==> config.mk <==
export PLATFORM = asap7
export DESIGN_NAME = led_blink_ctrl
export DESIGN_NICKNAME = d
export VERILOG_FILES = /design/src/rtl/led_blink_pkg.sv /design/src/rtl/led_debounce.sv /design/src/rtl/led_blink_ctrl.sv
export SDC_FILE = /design/constraint.sdc
export NUM_CORES = 1
export LEC_CHECK = 0
export BUFFER_PORTS_ARGS = -buffer_cell BUFx2_ASAP7_75t_R
export CAP_MARGIN = 20
export CORE_ASPECT_RATIO = 2
export CORE_MARGIN = 1.5
export CORE_UTILIZATION = 60
export CORNER = TC
export DETAILED_ROUTE_END_ITERATION = 10
export GPL_TIMING_DRIVEN = 1
export PLACE_DENSITY = 0.8
export SETUP_SLACK_MARGIN = 5.0
export SYNTH_ARGS = -nofsm -noshare
export SYNTH_HDL_FRONTEND = slang
export SYNTH_SLANG_ARGS = --single-unit
==> constraint.sdc <==
# times in ps, capacitances in fF
create_clock -name FAB_CLK -period 380 [get_ports FAB_CLK]
set_input_delay 0 -clock FAB_CLK [delete_from_list [all_inputs] [get_ports FAB_CLK]]
set_output_delay 0 -clock FAB_CLK [all_outputs]
set_load 2 [all_outputs]
==> src/rtl/led_blink_pkg.sv <==
`default_nettype none
// ============================================================================
// Module   : led_blink_pkg
// Summary  : Shared types and constants for the LED pattern engine: the mode
//            encoding, the PWM counter width and the mode-advance helper.
// Revision : 1.0 - initial release
// ============================================================================
package led_blink_pkg;

    typedef enum logic [1:0] {
        MODE_OFF     = 2'd0,
        MODE_BLINK   = 2'd1,
        MODE_CHASE   = 2'd2,
        MODE_BREATHE = 2'd3
    } mode_e;

    localparam int PWM_W = 4;

    // Press order: OFF -> BLINK -> CHASE -> BREATHE -> OFF
    function automatic mode_e next_mode(input mode_e cur);
        mode_e nxt;
        case (cur)
            MODE_OFF:   nxt = MODE_BLINK;
            MODE_BLINK: nxt = MODE_CHASE;
            MODE_CHASE: nxt = MODE_BREATHE;
            default:    nxt = MODE_OFF;
        endcase
        return nxt;
    endfunction

endpackage
`default_nettype wire

==> src/rtl/led_debounce.sv <==
`default_nettype none
// ============================================================================
// Module   : led_debounce
// Summary  : Two-flop synchroniser, tick-based debouncer and press pulse
//            generator for the mode push-button.
// Revision : 1.0 - initial release
// ============================================================================
module led_debounce
    import led_blink_pkg::*;
#(
    parameter int DEBOUNCE_TICKS = 20
) (
    input  logic FAB_CLK,
    input  logic RESET,
    input  logic TICK,
    input  logic i_btn,
    output logic o_press
);

    localparam int c_DB_W = (DEBOUNCE_TICKS > 1) ? $clog2(DEBOUNCE_TICKS) : 1;
    localparam logic [c_DB_W-1:0] c_DB_LAST = c_DB_W'(DEBOUNCE_TICKS - 1);

    logic              r_sync1;
    logic              r_sync2;
    logic              r_level;
    logic              r_press;
    logic [c_DB_W-1:0] r_cnt;

    // Bring the asynchronous button into the FAB_CLK domain
    always_ff @(posedge FAB_CLK) begin
        if (RESET) begin
            r_sync1 <= 1'b0;
            r_sync2 <= 1'b0;
        end else begin
            r_sync1 <= i_btn;
            r_sync2 <= r_sync1;
        end
    end

    // Accept a new level only after it differs on consecutive ticks; any
    // cycle where it matches the accepted level restarts the count
    always_ff @(posedge FAB_CLK) begin
        if (RESET) begin
            r_level <= 1'b0;
            r_cnt   <= '0;
            r_press <= 1'b0;
        end else begin
            r_press <= 1'b0;
            if (r_sync2 == r_level) begin
                r_cnt <= '0;
            end else if (TICK) begin
                if (r_cnt == c_DB_LAST) begin
                    r_level <= r_sync2;
                    r_cnt   <= '0;
                    r_press <= r_sync2;   // only the 0->1 change is an event
                end else begin
                    r_cnt <= r_cnt + c_DB_W'(1);
                end
            end
        end
    end

    assign o_press = r_press;

endmodule
`default_nettype wire

==> src/rtl/led_blink_ctrl.sv <==
`default_nettype none
// ============================================================================
// Module   : led_blink_ctrl
// Summary  : LED pattern engine. Divides FAB_CLK to a slow tick, debounces the
//            mode button and drives OFF / BLINK / CHASE / BREATHE patterns.
// Revision : 1.0 - initial release
// ============================================================================
module led_blink_ctrl
    import led_blink_pkg::*;
#(
    parameter int CLK_HZ          = 100000000,
    parameter int TICK_HZ         = 1000,
    parameter int NUM_LEDS        = 8,
    parameter int DEBOUNCE_TICKS  = 20,
    parameter int BASE_STEP_TICKS = 512
) (
    input  logic                FAB_CLK,
    input  logic                RESET,
    input  logic                BTN_MODE,
    input  logic [1:0]          RATE_SEL,
    output logic [NUM_LEDS-1:0] LED,
    output logic [1:0]          MODE,
    output logic                TICK
);

    localparam int c_DIV    = CLK_HZ / TICK_HZ;
    localparam int c_PRE_W  = $clog2(c_DIV);
    localparam int c_STEP_W = $clog2(BASE_STEP_TICKS);
    localparam int c_PER_W  = c_STEP_W + 1;

    localparam logic [c_PRE_W-1:0]  c_PRE_LAST = c_PRE_W'(c_DIV - 1);
    localparam logic [c_PRE_W-1:0]  c_PRE_ARM  = c_PRE_W'(c_DIV - 2);
    localparam logic [c_PER_W-1:0]  c_BASE     = c_PER_W'(BASE_STEP_TICKS);
    localparam logic [PWM_W-1:0]    c_DUTY_MAX = '1;
    localparam logic [NUM_LEDS-1:0] c_LED_ONE  = NUM_LEDS'(1);

    logic [c_PRE_W-1:0]  r_pre_cnt;
    logic                r_tick;
    logic [PWM_W-1:0]    r_pwm;
    logic [c_STEP_W-1:0] r_step_cnt;
    logic [1:0]          r_rate;
    logic                r_step;
    logic [PWM_W-1:0]    r_duty;
    logic                r_dir_up;
    mode_e               r_mode;
    logic [NUM_LEDS-1:0] r_led;

    logic                w_press;
    mode_e               w_mode_nxt;
    logic [c_PER_W-1:0]  w_period_m1;
    logic                w_pwm_on;

    assign w_mode_nxt  = next_mode(r_mode);
    assign w_period_m1 = (c_BASE >> r_rate) - c_PER_W'(1);
    assign w_pwm_on    = (r_pwm < r_duty);

    led_debounce #(
        .DEBOUNCE_TICKS (DEBOUNCE_TICKS)
    ) u_debounce (
        .FAB_CLK (FAB_CLK),
        .RESET   (RESET),
        .TICK    (r_tick),
        .i_btn   (BTN_MODE),
        .o_press (w_press)
    );

    // Prescaler; the tick flop is armed one count early so it is high exactly
    // while the counter sits at its terminal value. PWM advances on ticks.
    always_ff @(posedge FAB_CLK) begin
        if (RESET) begin
            r_pre_cnt <= '0;
            r_tick    <= 1'b0;
            r_pwm     <= '0;
        end else begin
            r_pre_cnt <= (r_pre_cnt == c_PRE_LAST) ? '0 : r_pre_cnt + c_PRE_W'(1);
            r_tick    <= (r_pre_cnt == c_PRE_ARM);
            if (r_tick) begin
                r_pwm <= r_pwm + PWM_W'(1);
            end
        end
    end

    // Mode FSM, step timer and pattern register; a press reinitialises
    // everything and swallows any step or tick landing in the same cycle
    always_ff @(posedge FAB_CLK) begin
        if (RESET) begin
            r_mode     <= MODE_OFF;
            r_led      <= '0;
            r_step_cnt <= '0;
            r_rate     <= 2'd0;
            r_step     <= 1'b0;
            r_duty     <= '0;
            r_dir_up   <= 1'b1;
        end else begin
            r_step <= 1'b0;
            if (w_press) begin
                r_mode     <= w_mode_nxt;
                r_step_cnt <= '0;
                r_rate     <= RATE_SEL;
                r_duty     <= '0;
                r_dir_up   <= 1'b1;
                case (w_mode_nxt)
                    MODE_BLINK: r_led <= '1;
                    MODE_CHASE: r_led <= c_LED_ONE;
                    default:    r_led <= '0;
                endcase
            end else begin
                if (r_tick) begin
                    if ({1'b0, r_step_cnt} == w_period_m1) begin
                        r_step     <= 1'b1;
                        r_step_cnt <= '0;
                        r_rate     <= RATE_SEL;   // new rate only at a period boundary
                    end else begin
                        r_step_cnt <= r_step_cnt + c_STEP_W'(1);
                    end
                end
                case (r_mode)
                    MODE_OFF: begin
                        r_led <= '0;
                    end
                    MODE_BLINK: begin
                        if (r_step) r_led <= ~r_led;
                    end
                    MODE_CHASE: begin
                        if (r_step) r_led <= {r_led[NUM_LEDS-2:0], r_led[NUM_LEDS-1]};
                    end
                    default: begin
                        r_led <= {NUM_LEDS{w_pwm_on}};
                        if (r_step) begin
                            if (r_dir_up) begin
                                if (r_duty == c_DUTY_MAX) begin
                                    r_duty   <= r_duty - PWM_W'(1);
                                    r_dir_up <= 1'b0;
                                end else begin
                                    r_duty <= r_duty + PWM_W'(1);
                                end
                            end else begin
                                if (r_duty == '0) begin
                                    r_duty   <= r_duty + PWM_W'(1);
                                    r_dir_up <= 1'b1;
                                end else begin
                                    r_duty <= r_duty - PWM_W'(1);
                                end
                            end
                        end
                    end
                endcase
            end
        end
    end

    assign LED  = r_led;
    assign MODE = r_mode;
    assign TICK = r_tick;

endmodule
`default_nettype wire
==> results by group <==
Cells and area
  – Final net count: 339
  – Ant diodes: 0
  – Fill count: 364
  – Area Growth Syn to Fin: 12.0%
  – Most common cell after layout, fill and taps aside: DFFHQNx1
  – Fraction of layout cells with a size suffix above 1: between 20% and 30%
  – Most frequent cells in the layout: DFFHQNx1, INVx1, AND3x1

Die
  – Core ar.: 66.1 um^2
  – Die W: roughly 8.9 um
  – Die footprint: approximately 130 um^2
  – IO Count: 16
  – Initial Utilization: 62.1%
  – Die Ht: roughly 15 um
  – Row cnt: 42

Setup path
  – CP Data Required Time: between 400 and 500 ps
  – Crit end category: register
  – Most numerous cell on the critical path: OR5x1
  – Slowest stage delay, CP: 69 ps
  – CP Cell Sequence: OR5x1 > OR5x1 > OR4x1 > XOR2x2 > AND2x2
  – Worst Path Max Fanout: 6
  – Critical path class: register to register
  – Slowest-stage cell, CP: OR5x1
  – Register-to-Register Path Depth: 5
  – Levels on crit path: 5
  – CP startpoint kind: register
  – Critical Path AT: 378 ps
  – CP delay by family, top: simple AND/OR/NAND/NOR gates
  – Buffers & Inverters on Critical Path: 0

Clock network
  – Post-CTS resize count: 0
  – CTS tree: built
  – CTS Buffer Depth: 2
  – Max H-tree Level: 3
  – CTS clk-pin slew, worst paths: between 15 and 20 ps
  – Clk Latency, worst-skew pair: between 60 and 70 ps
  – Root buffer cell: BUFx4
  – Hold buffer count at CTS: 8
  – TritonCTS Buffers: 9
  – Setup Fix Bufs, Post-CTS: 0
  – TritonCTS Sinks: 58

Place
  – HPWL Detailed: about 470 um
  – GPL Wtd Cong: slightly above 0.5
  – Buffers on Ports: 15

Routing
  – DR WL/cell: ~1.5 um
  – Vias per inst: around 6.2
  – Vias: roughly 2,600
  – Drt drc: 0
  – DRT Wirelength: between 600 and 700 um
  – Post-route ant nets: 0
  – DRT Pass-1 Iters: 2
  – First DRT Iteration DRCs: between 60 and 70

STA
  – Worst slew margin: between 60 and 70%
  – Final Max Slew Viols: 0
  – Final critical-path required period: roughly 330 ps
  – WHS: 8.58 ps
  – Setup violation total in the final timing report: 0
  – Worst slew pin tran: between 90 and 100 ps
  – Fmax: approximately 3000 MHz
  – Fin Setup TNS: 0 ps
  – Final hold violations: 0
  – Final worst-path cycle share: ~87%
  – Clock Skew: about 3.5 ps
  – RSZ-0062 raised after global routing: false

Pwr
  – Pleak: 41.5 nW
  – Overall Power: 0.330 mW
  – Power Density: roughly 7200 nW/um^2
  – Worst vdd ir: between 4 and 5 mV

Yosys
  – Cell Area, Synth: just over 40 um^2
  – Synthesized Nets: 316
  – Yosys cell types: 32
  – Synth Warn #: 1
  – Sequential area share after synthesis: 41.1%
  – Flops & latches, synth: between 50 and 60
  – Synth Area per Inst: 0.132 um^2
  – Mapped Cells: around 310

Global route
  – Overflow left after global routing: 0
  – Largest net degree at the start of global routing: 23
  – Vias in the first global route: about 2,700
  – Global-route wire length before repair: ~1.1 mm
  – Total GRT Usage: around 6.4%

Flow run
  – Max_cap viols: 0

Min path
  – Worst hold stages: 5
  – Worst hold path type: input pin to register

Run status
  – Status: completed
[layer usage]
metal / wire, um / vias up / GRT usage, %
M1: - / 1130 / -
M2: 231 / 1399 / 11.7
M3: 361 / 80 / 14.6
M4: 29 / 17 / 2.13
M5: 16 / 0 / 2.55
M6: 0 / 0 / 0
M7: 0 / - / 0
[through the flow]
stage	utilization, %	setup slack (ps)	cells	area, um^2
finish	69.6	51.0	423	46.0
global route	69.6	46.6	423	46.0
CTS	69.6	53.2	423	46.0
detailed placement	66.3	49.6	399	43.8
global placement	66.3	53.0	399	43.8
floorplan	-	64.5	311	41.1
[power by group]
group          switching (mW)  internal, mW
combinational         0.00738       0.00691
clock                  0.0627        0.0676
sequential            0.00203         0.183
total                  0.0721         0.258
[logic make-up (layout without fill, tap and decap cells)]
group	count (synthesis)	count (layout)	share of synthesized area (%)
and+or+nand+nor	137	137	30.4
AOI/OAI and AO/OA	53	53	17.0
xor gates and xnor gates	13	13	5.11
DFF	58	58	41.1
buffers and inverters	50	78	6.31
[final cells by class]
| type | count | area, um^2 | area share [%] |
|---|---|---|---|
| sequential | 58 | 16.9 | 36.7 |
| multi-input combinational | 203 | 21.6 | 46.9 |
| clock buffer | 15 | 1.53 | 3.33 |
| timing repair buffer | 25 | 1.85 | 4.02 |
| clock inverter | 1 | 0.0729 | 0.158 |
| tap | 84 | 2.45 | 5.32 |
| inverter | 37 | 1.62 | 3.52 |
[tightest hold or removal path, cell delays in order]
cell    delay, ps
BUFx2          15
BUFx2          17
BUFx2          17
AND2x2         17
BUFx2          17
[synth_stat cells]
master	number	area, um^2
OA21x2	2	0.204
AOI21x1	5	0.583
NAND2x1	24	2.10
NOR3x1	1	0.160
AND4x1	6	0.612
AND2x2	14	1.22
DFFHQNx1	58	16.9
AND5x1	2	0.233
AO22x1	2	0.262
AOI211x1	1	0.175
AO32x1	3	0.350
AND3x1	35	3.06
OR5x1	5	0.583
AND2x4	1	0.146
XOR2x2	9	1.44
BUFx2	11	0.802
AO21x1	12	1.05
XNOR2x2	3	0.481
AOI22x1	7	1.02
INVx1	37	1.62
AOI221x1	8	1.63
NOR2x1	7	0.612
OA222x2	1	0.175
XNOR2x1	1	0.175
BUFx3	2	0.175
AO221x1	1	0.146
OA211x2	6	0.700
OR3x1	21	1.84
AO211x2	1	0.233
OR4x1	6	0.612
OR2x2	15	1.31
OAI21x1	4	0.467
[registers in the layout, indices dropped and copies added (netlist names), 2 cells and up]
signal            cells
u_debounce.r_cnt      5
LED                   8
r_duty                4
r_pre_cnt            17
r_rate                2
r_step_cnt            9
r_pwm                 4
MODE                  2
[path summary, 6_finish.rpt]
check,to,from,slack (ps)
max,r_pre_cnt[14]$_SDFF_PP0_,r_pre_cnt[3]$_SDFF_PP0_,51
min,u_debounce.r_sync1$_SDFF_PP0_,BTN_MODE,9
max reg2reg,r_pre_cnt[14]$_SDFF_PP0_,r_pre_cnt[3]$_SDFF_PP0_,51
min reg2reg,u_debounce.r_sync2$_SDFF_PP0_,u_debounce.r_sync1$_SDFF_PP0_,64
Power figures use the tool's default switching activity.
